--- src/rtl/pfd_counter_pkg.sv ---
// -----------------------------------------------------------------------------
// pfd_counter_pkg
// Shared definitions for the counter-based phase-frequency detector:
//   - FSM state encodings (legacy-compatible localparam constants)
//   - default lock-detector settings
// Sign convention used throughout: phase_err > 0 means the reference edge
// arrived before the feedback edge (ref leads fb, the NCO must speed up);
// phase_err < 0 means fb leads ref.
// -----------------------------------------------------------------------------
package pfd_counter_pkg;

    // Measurement FSM states
    localparam logic [1:0] IDLE      = 2'd0;  // waiting for the opening edge
    localparam logic [1:0] REF_FIRST = 2'd1;  // ref edge seen, counting until fb edge
    localparam logic [1:0] FB_FIRST  = 2'd2;  // fb edge seen, counting until ref edge

    // Lock-detector defaults
    localparam int LOCK_TOL_DEFAULT   = 4;    // max |phase_err| counted as in-lock
    localparam int LOCK_COUNT_DEFAULT = 16;   // consecutive in-lock strobes to lock

endpackage

--- src/rtl/pll_edge_sync.sv ---
// -----------------------------------------------------------------------------
// pll_edge_sync
// Brings an asynchronous clock-like input into the clk domain and produces a
// one-cycle pulse on each synchronized 0->1 transition. The pulse is
// registered, so total latency from input edge to pulse is SYNC_STAGES+1
// cycles. Runs independently of any enable so that re-enabling the detector
// never sees a stale transition.
// Ports:
//   clk      in  1  sampling clock
//   rst_n    in  1  asynchronous active-low reset (chain cleared to 0)
//   async_i  in  1  asynchronous input
//   rise_o   out 1  one-cycle pulse per synchronized rising edge
// -----------------------------------------------------------------------------
module pll_edge_sync #(
    parameter int SYNC_STAGES = 2
) (
    input  logic clk,
    input  logic rst_n,
    input  logic async_i,
    output logic rise_o
);

    logic [SYNC_STAGES-1:0] sync_q;
    logic                   prev_q;
    logic                   rise_q;

    // NOTE: sequential state uses non-blocking (<=) assignments so every flop
    // samples the pre-edge value of its neighbour; blocking here would collapse
    // the synchronizer chain into a single stage.
    always_ff @(posedge clk or negedge rst_n) begin
        if (!rst_n) begin
            sync_q <= '0;
            prev_q <= 1'b0;
            rise_q <= 1'b0;
        end else begin
            sync_q <= {sync_q[SYNC_STAGES-2:0], async_i};
            prev_q <= sync_q[SYNC_STAGES-1];
            rise_q <= sync_q[SYNC_STAGES-1] & ~prev_q;
        end
    end

    assign rise_o = rise_q;

endmodule

--- src/rtl/pfd_counter.sv ---
// -----------------------------------------------------------------------------
// pfd_counter
// Counter-based digital phase-frequency detector. Measures the rising-edge
// offset between the reference clock and the NCO feedback in sys_clk cycles
// and reports it as a signed phase error with a lock indication.
// Ports:
//   sys_clk    in  1            system clock, all logic on rising edge
//   rst_n      in  1            asynchronous active-low reset
//   enable     in  1            detector enable
//   ref_in     in  1            reference clock (asynchronous)
//   fb_in      in  1            feedback clock from the NCO (asynchronous)
//   phase_err  out CNT_WIDTH+1  signed error, +ve = ref leads fb
//   err_valid  out 1            one-cycle strobe: new phase_err/err_sat
//   err_sat    out 1            phase_err magnitude clipped at MAX (or slip)
//   locked     out 1            lock detector output
// -----------------------------------------------------------------------------
module pfd_counter
    import pfd_counter_pkg::*;
#(
    parameter int CNT_WIDTH   = 16,
    parameter int SYNC_STAGES = 2,
    parameter int LOCK_TOL    = LOCK_TOL_DEFAULT,
    parameter int LOCK_COUNT  = LOCK_COUNT_DEFAULT
) (
    input  logic                        sys_clk,
    input  logic                        rst_n,
    input  logic                        enable,
    input  logic                        ref_in,
    input  logic                        fb_in,
    output logic signed [CNT_WIDTH:0]   phase_err,
    output logic                        err_valid,
    output logic                        err_sat,
    output logic                        locked
);

    localparam int                    LCW          = $clog2(LOCK_COUNT + 1);
    localparam logic [CNT_WIDTH-1:0]  CNT_MAX      = '1;
    localparam logic [CNT_WIDTH-1:0]  CNT_ONE      = CNT_WIDTH'(1);
    localparam logic [CNT_WIDTH-1:0]  TOL          = CNT_WIDTH'(LOCK_TOL);
    localparam logic [LCW-1:0]        LOCK_CNT_MAX = LCW'(LOCK_COUNT);

    // Edge detection: identical latency on both paths keeps relative timing.
    logic ref_rise;
    logic fb_rise;

    pll_edge_sync #(.SYNC_STAGES(SYNC_STAGES)) u_ref_sync (
        .clk     (sys_clk),
        .rst_n   (rst_n),
        .async_i (ref_in),
        .rise_o  (ref_rise)
    );

    pll_edge_sync #(.SYNC_STAGES(SYNC_STAGES)) u_fb_sync (
        .clk     (sys_clk),
        .rst_n   (rst_n),
        .async_i (fb_in),
        .rise_o  (fb_rise)
    );

    // State and output registers
    logic [1:0]                state_q,     state_d;
    logic [CNT_WIDTH-1:0]      cnt_q,       cnt_d;
    logic signed [CNT_WIDTH:0] phase_err_q, phase_err_d;
    logic                      err_sat_q,   err_sat_d;
    logic                      err_valid_q, err_valid_d;
    logic [LCW-1:0]            lock_cnt_q,  lock_cnt_d;
    logic                      locked_q,    locked_d;

    // Measurement emitted this cycle (magnitude + sign)
    logic                      emit;
    logic [CNT_WIDTH-1:0]      emit_mag;
    logic                      emit_neg;
    logic [CNT_WIDTH-1:0]      cnt_inc;
    logic                      in_tol;

    // NOTE: every variable assigned in this block gets a default first, so no
    // path leaves one unassigned and no latch is inferred.
    always_comb begin
        state_d  = state_q;
        cnt_d    = cnt_q;
        emit     = 1'b0;
        emit_mag = '0;
        emit_neg = 1'b0;
        cnt_inc  = (cnt_q == CNT_MAX) ? cnt_q : cnt_q + 1'b1;

        if (!enable) begin
            // Any partial measurement is discarded.
            state_d = IDLE;
            cnt_d   = '0;
        end else begin
            case (state_q)
                IDLE: begin
                    if (ref_rise && fb_rise) begin
                        emit = 1'b1;  // coincident edges: zero error
                    end else if (ref_rise) begin
                        state_d = REF_FIRST;
                        cnt_d   = CNT_ONE;
                    end else if (fb_rise) begin
                        state_d = FB_FIRST;
                        cnt_d   = CNT_ONE;
                    end
                end
                REF_FIRST: begin
                    if (fb_rise) begin
                        emit     = 1'b1;
                        emit_mag = cnt_q;
                        // A coincident ref edge opens the next measurement.
                        state_d  = ref_rise ? REF_FIRST : IDLE;
                        cnt_d    = ref_rise ? CNT_ONE : '0;
                    end else if (ref_rise) begin
                        // Cycle slip: fb missed a whole ref period.
                        emit     = 1'b1;
                        emit_mag = CNT_MAX;
                        cnt_d    = CNT_ONE;
                    end else begin
                        cnt_d    = cnt_inc;
                    end
                end
                FB_FIRST: begin
                    if (ref_rise) begin
                        emit     = 1'b1;
                        emit_neg = 1'b1;
                        emit_mag = cnt_q;
                        state_d  = fb_rise ? FB_FIRST : IDLE;
                        cnt_d    = fb_rise ? CNT_ONE : '0;
                    end else if (fb_rise) begin
                        emit     = 1'b1;
                        emit_neg = 1'b1;
                        emit_mag = CNT_MAX;
                        cnt_d    = CNT_ONE;
                    end else begin
                        cnt_d    = cnt_inc;
                    end
                end
                default: begin
                    state_d = IDLE;
                    cnt_d   = '0;
                end
            endcase
        end
    end

    // Output and lock-detector next state
    always_comb begin
        phase_err_d = phase_err_q;
        err_sat_d   = err_sat_q;
        err_valid_d = emit;
        lock_cnt_d  = lock_cnt_q;
        locked_d    = locked_q;
        in_tol      = (emit_mag <= TOL) && (emit_mag != CNT_MAX);

        if (emit) begin
            phase_err_d = emit_neg ? -$signed({1'b0, emit_mag}) : $signed({1'b0, emit_mag});
            err_sat_d   = (emit_mag == CNT_MAX);
        end

        if (!enable) begin
            lock_cnt_d = '0;
            locked_d   = 1'b0;
        end else if (emit) begin
            if (in_tol) begin
                lock_cnt_d = (lock_cnt_q == LOCK_CNT_MAX) ? lock_cnt_q : lock_cnt_q + 1'b1;
                locked_d   = (lock_cnt_d == LOCK_CNT_MAX);
            end else begin
                // A bad measurement drops lock in the same cycle as its strobe.
                lock_cnt_d = '0;
                locked_d   = 1'b0;
            end
        end
    end

    always_ff @(posedge sys_clk or negedge rst_n) begin
        if (!rst_n) begin
            state_q     <= IDLE;
            cnt_q       <= '0;
            phase_err_q <= '0;
            err_sat_q   <= 1'b0;
            err_valid_q <= 1'b0;
            lock_cnt_q  <= '0;
            locked_q    <= 1'b0;
        end else begin
            state_q     <= state_d;
            cnt_q       <= cnt_d;
            phase_err_q <= phase_err_d;
            err_sat_q   <= err_sat_d;
            err_valid_q <= err_valid_d;
            lock_cnt_q  <= lock_cnt_d;
            locked_q    <= locked_d;
        end
    end

    assign phase_err = phase_err_q;
    assign err_valid = err_valid_q;
    assign err_sat   = err_sat_q;
    assign locked    = locked_q;

endmodule

--- config.mk ---
export PLATFORM = asap7
export DESIGN_NAME = pfd_counter
export DESIGN_NICKNAME = d
export VERILOG_FILES = /design/src/rtl/pfd_counter_pkg.sv /design/src/rtl/pll_edge_sync.sv /design/src/rtl/pfd_counter.sv
export SDC_FILE = /design/constraint.sdc
export NUM_CORES = 1
export LEC_CHECK = 0
export ABC_AREA = 1
export BUFFER_PORTS_ARGS = -buffer_cell BUFx2_ASAP7_75t_R
export CAP_MARGIN = 40
export CORE_MARGIN = 1.5
export CORE_UTILIZATION = 28
export CORNER = BC
export DETAILED_ROUTE_END_ITERATION = 7
export HOLD_SLACK_MARGIN = 15.0
export PLACE_DENSITY_LB_ADDON = 0.3
export SETUP_SLACK_MARGIN = 15.0
export SLEW_MARGIN = 20
export SYNTH_ARGS = -nofsm -noshare
export SYNTH_HDL_FRONTEND = slang
export SYNTH_SLANG_ARGS = --single-unit
--- constraint.sdc ---
# times in ps, capacitances in fF
create_clock -name sys_clk -period 220 [get_ports sys_clk]
set_input_delay 11 -clock sys_clk [delete_from_list [all_inputs] [get_ports sys_clk]]
set_output_delay 11 -clock sys_clk [all_outputs]
set_load 2 [all_outputs]
==> results of run 1 <==
## cell usage after synthesis (all sizes together)
cell type | count | area, µm²
INV | 78 | 3.75
NAND2 | 73 | 7.14
NOR2 | 59 | 5.57
OAI21 | 56 | 6.53
DFFASRHQN | 51 | 19.3
AND2 | 18 | 1.57
AO21 | 18 | 1.59
BUF | 17 | 2.33
OA21 | 16 | 1.63
NAND3 | 15 | 2.67
AND3 | 13 | 1.15
AOI21 | 12 | 1.40
XOR2 | 10 | 1.63
AO22 | 5 | 0.714
NOR3 | 4 | 0.642
OR4 | 4 | 0.408
XNOR2 | 4 | 0.656
OA211 | 3 | 0.350
AND4 | 2 | 0.204
OR3 | 2 | 0.175
AND5 | 1 | 0.117
AO32 | 1 | 0.117
OAI22 | 1 | 0.146
OR5 | 1 | 0.117
TIEHI | 1 | 0.0437
## repair_timing
item                       CTS  global route
hold endpoints to repair    57             3
hold buffers                14             1
setup buffers               20             9
cloned                       3             0
gates resized for setup     15             5
setup endpoints to repair   39            41
pin swaps                   28            10
## kinds of logic (layout without fill, tap and decap cells)
| kind of cell | after synthesis | count (layout) | share of synthesized area [%] |
|---|---|---|---|
| buffers and inverters | 95 | 225 | 10.1 |
| other | 1 | 51 | 0.0729 |
| xor gates and xnor gates | 14 | 14 | 3.82 |
| DFF | 51 | 51 | 32.2 |
| and+or+nand+nor | 192 | 194 | 33.0 |
| AOI/OAI and AO/OA | 112 | 112 | 20.8 |
## where the power goes
group	leakage, nW	internal [W]	switching [W]
Combinational	41.0	0.000413	0.000477
Clock	0.810	0.000108	0.000119
Sequential	5.54	0.000377	0.0000426
## path summary, 6_finish.rpt
path                                                 from                        endpoint  slack, ps  depth (start not counted)
max                           u_ref_sync.rise_o$_DFF_PN0_        phase_err[8]$_DFFE_PN0P_         -7                         10
min                                                enable          state_q[0]$_DFFE_PN0P_         20                          4
max reg2reg                   u_ref_sync.rise_o$_DFF_PN0_        phase_err[8]$_DFFE_PN0P_         -7                         10
min reg2reg                u_ref_sync.sync_q[0]$_DFF_PN0_  u_ref_sync.sync_q[1]$_DFF_PN0_         31                          1
max in group asynchronous                           rst_n            cnt_q[2]$_DFFE_PN0P_        162                          5
min in group asynchronous                           rst_n       phase_err[10]$_DFFE_PN0P_         23                          5
## state kept, by name, indices dropped and copies added (netlist names)
| signal | count |
|---|---|
| phase_err | 17 |
| cnt_q | 16 |
| lock_cnt_q | 5 |
| state_q | 2 |
| u_fb_sync.sync_q | 2 |
| u_ref_sync.sync_q | 2 |
| err_sat | 1 |
| err_valid | 1 |
| locked | 1 |
| u_fb_sync.prev_q | 1 |
| u_fb_sync.rise_o | 1 |
| u_ref_sync.prev_q | 1 |
| u_ref_sync.rise_o | 1 |
## worst min-delay path: cells and delay by family
family | cells | cell delay [ps]
AO/OA/AOI/OAI | 2 | 36
buffers and inverters | 2 | 31
## placed cells by master, fill, tap and decap left out, types with 2 or more instances in the layout
cell type,instances
NAND3x1,13
INVx3,5
BUFx4,5
NAND2x1,55
AOI21x1,12
OA21x2,16
OR4x1,4
AND3x1,10
AO22x2,4
TIEHIx1,51
AO21x1,16
AO21x2,2
XOR2x1,2
XNOR2x2,3
NAND2x2,18
AND2x2,17
OR3x1,2
BUFx12f,2
BUFx4f,3
BUFx2,39
BUFx3,85
XOR2x2,8
DFFASRHQNx1,51
OA211x2,3
NOR3x1,4
NOR2x1,48
INVx2,4
INVx1,64
NAND3x2,2
NOR2x2,13
AND3x4,3
INVx4,4
BUFx6f,10
OAI21x1,56
## through the flow
| stage | instances | power, W | hold slack, ps | util (%) | cell area (µm²) |
|---|---|---|---|---|---|
| 6_report | 753 | 0.00154 | 20.0 | 37.4 | 78.0 |
| 2_1_floorplan | 515 | 0.00104 | -5.90 | - | 62.7 |
| 3_5_place_dp | 698 | 0.00124 | 12.2 | 34.5 | 72.0 |
| 5_1_grt | 753 | 0.00160 | 20.1 | 37.4 | 78.0 |
| 4_1_cts | 743 | 0.00152 | 15.6 | 36.8 | 76.8 |
| 3_3_place_gp | 698 | 0.00124 | 12.1 | 34.5 | 72.0 |
## layout make-up
| cell class | count | share of cell area, % |
|---|---|---|
| tie cells | 51 | 2.86 |
| flip-flops and latches | 51 | 24.8 |
| repair buffers | 139 | 16.2 |
| multi-input cells | 320 | 45.9 |
| clock buffers | 7 | 1.18 |
| well taps | 106 | 3.96 |
| clock inverters | 1 | 0.0935 |
| inverters | 78 | 5.03 |
## layer usage
metal	global-route usage (%)	part of all wire, %
M2	11.8	42
M3	10.1	51
M4	1.20	5.6
M5	0.762	1.1
M6	0	0
M7	0	0
==> metrics.txt, run 1 <==
CP Data Arrival Time 262 ps; max_slew headroom 59.2%; Worst-Skew Late Latency 45 ps; Vias 4362; wire per inst 1.60 µm; WL M4 67 µm; Reg area 19.3 µm²; P_leak 47.4 nW; H-tree lvl count 2; grt total ovfl 0; Iter 0 DRT Violations 52; M3 WL 614 µm; CTS Buffer Depth 2; Cells after Synth 465; Slew @ Worst Pin 130 ps; pre-CTS WS -10.2 ps; post-detail-place hpwl 919 µm; Die W 17.6 µm; Antenna Nets Post-Route 0; final setup TNS -106 ps; Synthesis Warnings 1; f_max 4400 MHz; total routed wirelength 1200 µm; Residual DRC 0; most frequent cell on the critical path OAI21x1; Filler Cell Count 1018; crit path max-delay cell type DFFASRHQNx1; max incr delay on CP 45 ps; VDD IR max 4.75 mV; CTS clock-pin slew for the worst setup and hold paths 22 ps; Initial Util 28.8%; final setup violation count 21; Critical Path RT 254 ps; first-pass GRT wire length 2020 µm; Die Ht 17.6 µm; Synth Area per Inst 0.129 µm²; multi-input logic area 35.8 µm²; Std-Cell Rows 53; Max-cap violations 0; min-delay worst type in2reg; crit path launch type flip-flop; I/O Pins 25; Max Fanout on Critical Path 14; TritonRoute pass-1 iters 4; port bufs 24; TritonCTS clock tree done; DRT M2 WL 509 µm; Final Hold Vio Count 0; GP Congestion 0.549; crit-path cells BUFx6f -> BUFx12f -> NOR2x1 -> OAI21x1 -> NAND2x1 -> OAI21x1 -> NAND2x2 -> OAI21x1 -> XOR2x2 -> AO21x1; clock sinks 51; Crit path max-delay family compound AO/OA/AOI/OAI gates; synthesized cell area 60.0 µm²; CP Class reg2reg; final setup margin -7.47 ps; vias in the first global route 4238; Area Overhead vs Synth 29.9%; CTS Buf Count 5; clock skew 2.57 ps; Clock Tree Root BUFx4; Slew Viols, Final 0; Yosys cell types 41; post-route clock period utilization 103%; largest net degree at the start of global routing 52; post-route minimum period 227 ps; WP buf/inv 2; Ant. Diodes 0; nets 651; Placeable Area 209 µm²; die area 311 µm²; status finished, violations left; via density per instance 5.79; register area share after synthesis 32.2%; crit path capture type flip-flop; Global Route Usage Sum 4.94%; pwr/cell area 19700 nW/µm²; synthesized flop and latch total 51; layout cell share with drive strength beyond 1 38.9%; RSZ-0062 raised after global routing yes; failing checks negative setup slack
Note: power is estimated with default switching activity, not from simulation.
==> inputs of run 2 (changes only) <==
==> constraint.sdc (replaced) <==
# times in ps, capacitances in fF
create_clock -name sys_clk -period 200 [get_ports sys_clk]
set_input_delay 10 -clock sys_clk [delete_from_list [all_inputs] [get_ports sys_clk]]
set_output_delay 10 -clock sys_clk [all_outputs]
set_load 2 [all_outputs]
==> run 2 against run 1 <==
Effect of this change:
- the run still ends with negative setup slack unresolved
- combinational power up 13%
- maximum frequency fell by 1.0%
- clock-buffer cell count fell by 2
- first-iteration DRC count grew 23%
- die area did not move
- non-clock buffer count rose by 29
- hold slack lost 3.0 ps
- clock power shrank 5%
==> metrics.txt, run 2 (same netlist as run 1, synthesis figures left out) <==
R2R Setup Slk -30 ps (-22 ps); max_slew headroom 76.9% (+18 points); Std-Cell Rows 53 (unchanged); Placeable Area 209 µm² (unchanged); Vias 4467 (+2.4%); VDD IR max 5.91 mV (+24%); Global Route Usage Sum 4.86% (-0.078 points); GP Congestion 0.570 (+3.8%); post-route minimum period 230 ps (+2.30 ps); most frequent cells in the layout BUFx3 (100), INVx1 (63), OAI21x1 (56); Residual DRC 0 (unchanged); vias in the first global route 4247 (+0.21%); final setup margin -29.8 ps (-22.3 ps); post-detail-place hpwl 962 µm (+4.7%); CTS Buf Count 5 (unchanged); CTS Buffer Depth 2 (unchanged); final design utilization 39.1% (+1.7 points); Slew Viols, Final 0 (unchanged); crit path capture type flip-flop; CP Data Arrival Time 262 ps (about the same); H-tree lvl count 2 (unchanged); nets 679 (+4.3%); final setup violation count 40 (+90%); grt total ovfl 0 (unchanged); RSZ-0062 raised after global routing yes; Critical Path RT 232 ps (-22 ps); commonest non-fill, non-tap cell in the layout BUFx3; Max-cap violations 0 (unchanged); first-pass GRT wire length 1990 µm (-1.4%); Slew @ Worst Pin 73.8 ps (-56.6 ps); clock sinks 51 (unchanged); Iter 0 DRT Violations 64 (+23%); TritonRoute pass-1 iters 2 (-2); WL M4 55 µm (-18%); Max Fanout on Critical Path 5 (-9); I/O Pins 25 (unchanged); Final Hold Vio Count 0 (unchanged); status finished, violations left; DRT M2 WL 510 µm (+0.20%); Die Ht 17.6 µm (unchanged); port bufs 24 (unchanged); M3 WL 616 µm (+0.33%); TritonCTS clock tree done; wire per inst 1.53 µm (-4.5%); crit path launch type flip-flop; CP Launch Point state_q[1]$_DFFE_PN0P_; clock skew 3.59 ps (+1.02 ps); clock power share 12.8% (-2.0 points); Logic pwr share 59.4% (+1.5 points); P_leak 52.1 nW (+10%); Initial Util 28.8% (unchanged); Worst-Skew Late Latency 46 ps (about the same); Switching Share 42.6% (+1.1 points); Switching Power 0.000725 W (+13%); layout cell share with drive strength beyond 1 42.5% (+3.6 points); RR Endpoint phase_err[13]$_DFFE_PN0P_; pwr/cell area 20900 nW/µm² (+5.8%); CTS clock-pin slew for the worst setup and hold paths 23 ps (about the same); Largest register FFs 17 (unchanged); Ant. Diodes 0 (unchanged); min-delay worst type in2async; Int Pwr 0.000976 W (+8.7%); sequential cell fraction of total power 27.8% (+0.5 points); total routed wirelength 1190 µm (-1.0%); Clock Tree Root BUFx4; R2R depth 11 (+1); failing checks negative setup slack; reg2reg start state_q[1]$_DFFE_PN0P_; Die W 17.6 µm (unchanged); f_max 4350 MHz (-1.0%); CP Class reg2reg; Antenna Nets Post-Route 0 (unchanged); post-route clock period utilization 115% (+11 points); largest net degree at the start of global routing 52 (unchanged); Pwr Total 0.00170 W (+11%); Area Overhead vs Synth 35.9%; via density per instance 5.72 (-1.3%); Critical Path End phase_err[13]$_DFFE_PN0P_; die area 311 µm² (unchanged)
-- run 2: changes by cell type in the layout (fill, tap and decap cells not counted), sizes merged --
cell     change
CKINVDC      +1
BUF         +27
NOR2         -1
INV          +1
-- run 2: final cells by class --
| class | instances | area [µm²] |
|---|---|---|
| Clock buffer | 5 | 0.510 |
| Clock inverter | 3 | 0.525 |
| Fill cell | 992 | 127 |
| Inverter | 78 | 3.89 |
| Multi-Input combinational cell | 319 | 36.0 |
| Sequential cell | 51 | 19.3 |
| Tap cell | 106 | 3.09 |
| Tie cell | 51 | 2.23 |
| Timing Repair Buffer | 168 | 16.0 |
-- run 2: how the worst min path moves through the flow --
stage	start	endpoint	slack [ps]
floorplan	rst_n	cnt_q[0]$_DFFE_PN0P_	-7
global placement	ref_in	u_ref_sync.sync_q[0]$_DFF_PN0_	11
detailed placement	ref_in	u_ref_sync.sync_q[0]$_DFF_PN0_	11
CTS	ref_in	u_ref_sync.sync_q[0]$_DFF_PN0_	17
global route	fb_in	u_fb_sync.sync_q[0]$_DFF_PN0_	16
finish	rst_n	phase_err[12]$_DFFE_PN0P_	17
-- run 2: power groups by stage --
stage                     Combinational, W  Clock, W  Sequential, W
after floorplan                   0.000663         0       0.000480
after global placement            0.000947         0       0.000482
after detailed placement          0.000953         0       0.000483
after CTS                          0.00100  0.000224       0.000473
after global routing               0.00106  0.000236       0.000478
final                              0.00101  0.000217       0.000474
-- run 2: stage by stage --
stage / std cells / setup TNS, ps / cell area, µm² / hold WS (ps) / worst slack [ps]
3_3_place_gp: 736 / -590 / 76.0 / 11.1 / -25.8
4_1_cts: 769 / -725 / 79.8 / 17.5 / -28.0
6_report: 781 / -808 / 81.5 / 17.0 / -29.8
5_1_grt: 781 / -1128 / 81.5 / 16.4 / -38.0
2_1_floorplan: 515 / -969 / 62.9 / -6.90 / -36.9
3_5_place_dp: 736 / -673 / 76.0 / 11.2 / -30.7
-- run 2: repair_timing --
item / 4_1_cts / 5_1_grt
resized for setup: 16 / 10
setup buffers: 9 / 11
gates cloned: 2 / 0
endpoints found under the setup margin: 43 / 43
pin swaps: 18 / 36
endpoints found under the hold margin: 54 / 0
hold buffers: 14 / 0
-- run 2: metal layers --
metal / vias up / global-route usage [%] / share of wire, %
M1: 1836 / - / -
M2: 2505 / 11.3 / 43
M3: 114 / 10.2 / 52
M4: 12 / 1.24 / 4.6
M5: 0 / 0.683 / 0.84
M6: 0 / 0 / 0
M7: - / 0 / 0
-- run 2: critical path, stage by stage (launching register included) --
cell         delay [ps]
DFFASRHQNx1          61
NOR2x2               19
BUFx6f               17
OAI21x1               8
NAND2x1              14
OAI21x1              21
NAND2x1              20
BUFx3                16
NAND2x1               6
NAND2x1              10
OAI21x1              10
NAND3x1               9
==> inputs of run 3 (changes only) <==
--- a/config.mk
+++ b/config.mk
@@ -8,6 +8,7 @@
 export ABC_AREA = 1
 export BUFFER_PORTS_ARGS = -buffer_cell BUFx2_ASAP7_75t_R
 export CAP_MARGIN = 40
+export CORE_ASPECT_RATIO = 1.75
 export CORE_MARGIN = 1.5
 export CORE_UTILIZATION = 28
 export CORNER = BC
==> run 3 against run 2 <==
Effect of this change:
- the run still ends with negative setup slack unresolved
- flip-flop and latch count unchanged
- core utilization down 0.51 points
- sequential power down 2%
- non-clock buffer count down 12
- die area up 1.1%
- total power up 0.11%
- clock skew up 0.39 ps
- highest routed layer unchanged
==> metrics.txt, run 3 (same netlist as run 1, synthesis figures left out) <==
CTS Buffer Depth 2 (unchanged); f_max 4390 MHz (+0.83%); layout cell share with drive strength beyond 1 41.5% (-1.0 points); nets 668 (-1.6%); RR Endpoint phase_err[10]$_DFFE_PN0P_; Switching Share 41.4% (-1.2 points); Antenna Nets Post-Route 0 (unchanged); Std-Cell Rows 71 (+34%); failing checks negative setup slack; Global Route Usage Sum 4.88% (+0.019 points); Filler Cell Count 1066 (+7.5%); Critical Path RT 232 ps (about the same); P_leak 50.7 nW (-2.7%); TritonRoute pass-1 iters 3 (+1); WL M4 21 µm (-62%); final setup TNS -678 ps (+130 ps); CTS clock-pin slew for the worst setup and hold paths 21 ps (-2 ps); Max-cap violations 0 (unchanged); CP Data Arrival Time 259 ps (-3 ps); post-route clock period utilization 114% (-0.94 points); Die W 14.1 µm (-20%); sequential cell fraction of total power 27.3% (-0.5 points); I/O Pins 25 (unchanged); via density per instance 5.27 (-7.8%); pre-CTS WS -32.3 ps (-1.64 ps); crit-path cells BUFx3 -> NOR2x2 -> BUFx6f -> OAI21x1 -> NAND2x1 -> OAI21x1 -> BUFx3 -> NAND3x1 -> AOI21x1 -> XNOR2x1 -> OAI21x1; DRT M2 WL 399 µm (-22%); Initial Util 28.4% (-0.35 points); GP Congestion 0.530 (-7.0%); Worst-Skew Late Latency 45 ps (about the same); Placeable Area 211 µm² (+1.2%); Crit path max-delay family buffers and inverters; max_slew headroom 73.9% (-3.0 points); vias in the first global route 4344 (+2.3%); crit path capture type flip-flop; total routed wirelength 1210 µm (+1.2%); port bufs 24 (unchanged); status finished, violations left; most frequent cell on the critical path OAI21x1; R2R Setup Slk -28 ps (+2 ps); Residual DRC 0 (unchanged); crit path max-delay cell type DFFASRHQNx1; post-route minimum period 228 ps (-1.89 ps); WP buf/inv 3 (+1); RSZ-0062 raised after global routing yes; Int Pwr 0.000998 W (+2.2%); R2R depth 11 (unchanged); fin area 81.5 µm² (-0.11%); clock skew 3.98 ps (+0.386 ps); M3 WL 767 µm (+25%); Iter 0 DRT Violations 67 (+4.7%); CP Class reg2reg; Vias 4244 (-5.0%); CTS Buf Count 5 (unchanged); post-detail-place hpwl 1010 µm (+5.4%); Area Overhead vs Synth 35.8%; Post-DP Area 76.0 µm² (about the same); max incr delay on CP 48 ps (-14 ps); TritonCTS clock tree done; Switching Power 0.000706 W (-2.7%); Ant. Diodes 0 (unchanged); min-delay worst type in2async; die area 315 µm² (+1.1%); wire per inst 1.50 µm (-1.8%); # placed instances 761 (+3.4%); clock power share 14.2% (+1.4 points); Max Fanout on Critical Path 5 (unchanged); grt total ovfl 0 (unchanged); Die Ht 22.4 µm (+27%); H-tree lvl count 2 (unchanged); final setup margin -27.9 ps (+1.89 ps); VDD IR max 7.19 mV (+22%); Logic pwr share 58.5% (-0.9 points); clock sinks 51 (unchanged); first-pass GRT wire length 2020 µm (+1.5%); Slew Viols, Final 0 (unchanged); Final Hold Vio Count 0 (unchanged); crit path launch type flip-flop; reg2reg start state_q[0]$_DFFE_PN0P_; commonest non-fill, non-tap cell in the layout BUFx3; largest net degree at the start of global routing 29 (-44%); Hold Slack 18.0 ps (+0.971 ps); Clock Tree Root BUFx4; most frequent cells in the layout BUFx3 (92), INVx1 (62), OAI21x1 (56); pwr/cell area 20900 nW/µm² (+0.22%); final setup violation count 39 (-2.5%); Largest register FFs 17 (unchanged); Non-Filler Instances 805 (+3.1%); Slew @ Worst Pin 83.4 ps (+9.62 ps)
run 3: worst reg2reg max path: cells and delay by family (launching register included):
family | cells | stage delay [ps]
AOI/OAI and AO/OA | 4 | 57
buffers and inverters | 3 | 55
xor gates and xnor gates | 1 | 22
DFF | 1 | 48
and+or+nand+nor | 3 | 35
run 3: final cells by class:
type,instances,area (µm²),area share [%]
tap,142,4.14,5.08
inverter,78,3.97,4.87
clock buffer,7,0.919,1.13
timing repair buffer,156,14.7,18.1
multi-input combinational,320,36.2,44.4
tie,51,2.23,2.74
sequential,51,19.3,23.7
run 3: how the worst max path moves through the flow:
stage / startpoint / endpoint / cells past startpoint
2_1_floorplan: state_q[1]$_DFFE_PN0P_ / phase_err[13]$_DFFE_PN0P_ / 10
3_3_place_gp: u_fb_sync.rise_o$_DFF_PN0_ / phase_err[12]$_DFFE_PN0P_ / 10
3_5_place_dp: u_fb_sync.rise_o$_DFF_PN0_ / phase_err[12]$_DFFE_PN0P_ / 10
4_1_cts: state_q[1]$_DFFE_PN0P_ / lock_cnt_q[4]$_DFFE_PN0P_ / 12
5_1_grt: u_fb_sync.rise_o$_DFF_PN0_ / phase_err[6]$_DFFE_PN0P_ / 11
6_report: state_q[0]$_DFFE_PN0P_ / phase_err[10]$_DFFE_PN0P_ / 11
run 3: timing repair:
action / 4_1_cts / 5_1_grt
gates cloned: 2 / 0
endpoints found under the hold margin: 33 / 0
gates resized for setup: 6 / 19
endpoints found under the setup margin: 43 / 43
pin swaps: 19 / 22
setup buffers: 9 / 11
hold buffers: 15 / 0
run 3: layer usage:
metal	track usage [%]	vias to the layer above	share of wire, %
M6	0	0	0
M2	8.54	2349	33
M4	0.694	14	1.7
M5	0.961	0	1.4
M3	12.7	69	64
M1	-	1812	-
M7	0	-	0
run 3: power groups by stage:
| stage | registers (W) | logic (W) | clock network (W) |
|---|---|---|---|
| 6_report | 0.000466 | 0.000996 | 0.000242 |
| 5_1_grt | 0.000472 | 0.00104 | 0.000258 |
| 4_1_cts | 0.000474 | 0.000969 | 0.000248 |
| 3_5_place_dp | 0.000485 | 0.000936 | 0 |
| 3_3_place_gp | 0.000484 | 0.000932 | 0 |
| 2_1_floorplan | 0.000480 | 0.000663 | 0 |
run 3: per-stage QoR:
step	utilization, %	power [W]
floorplan	-	0.00114
global placement	36.0	0.00142
detailed placement	36.0	0.00142
CTS	37.6	0.00169
global route	38.6	0.00177
finish	38.6	0.00170
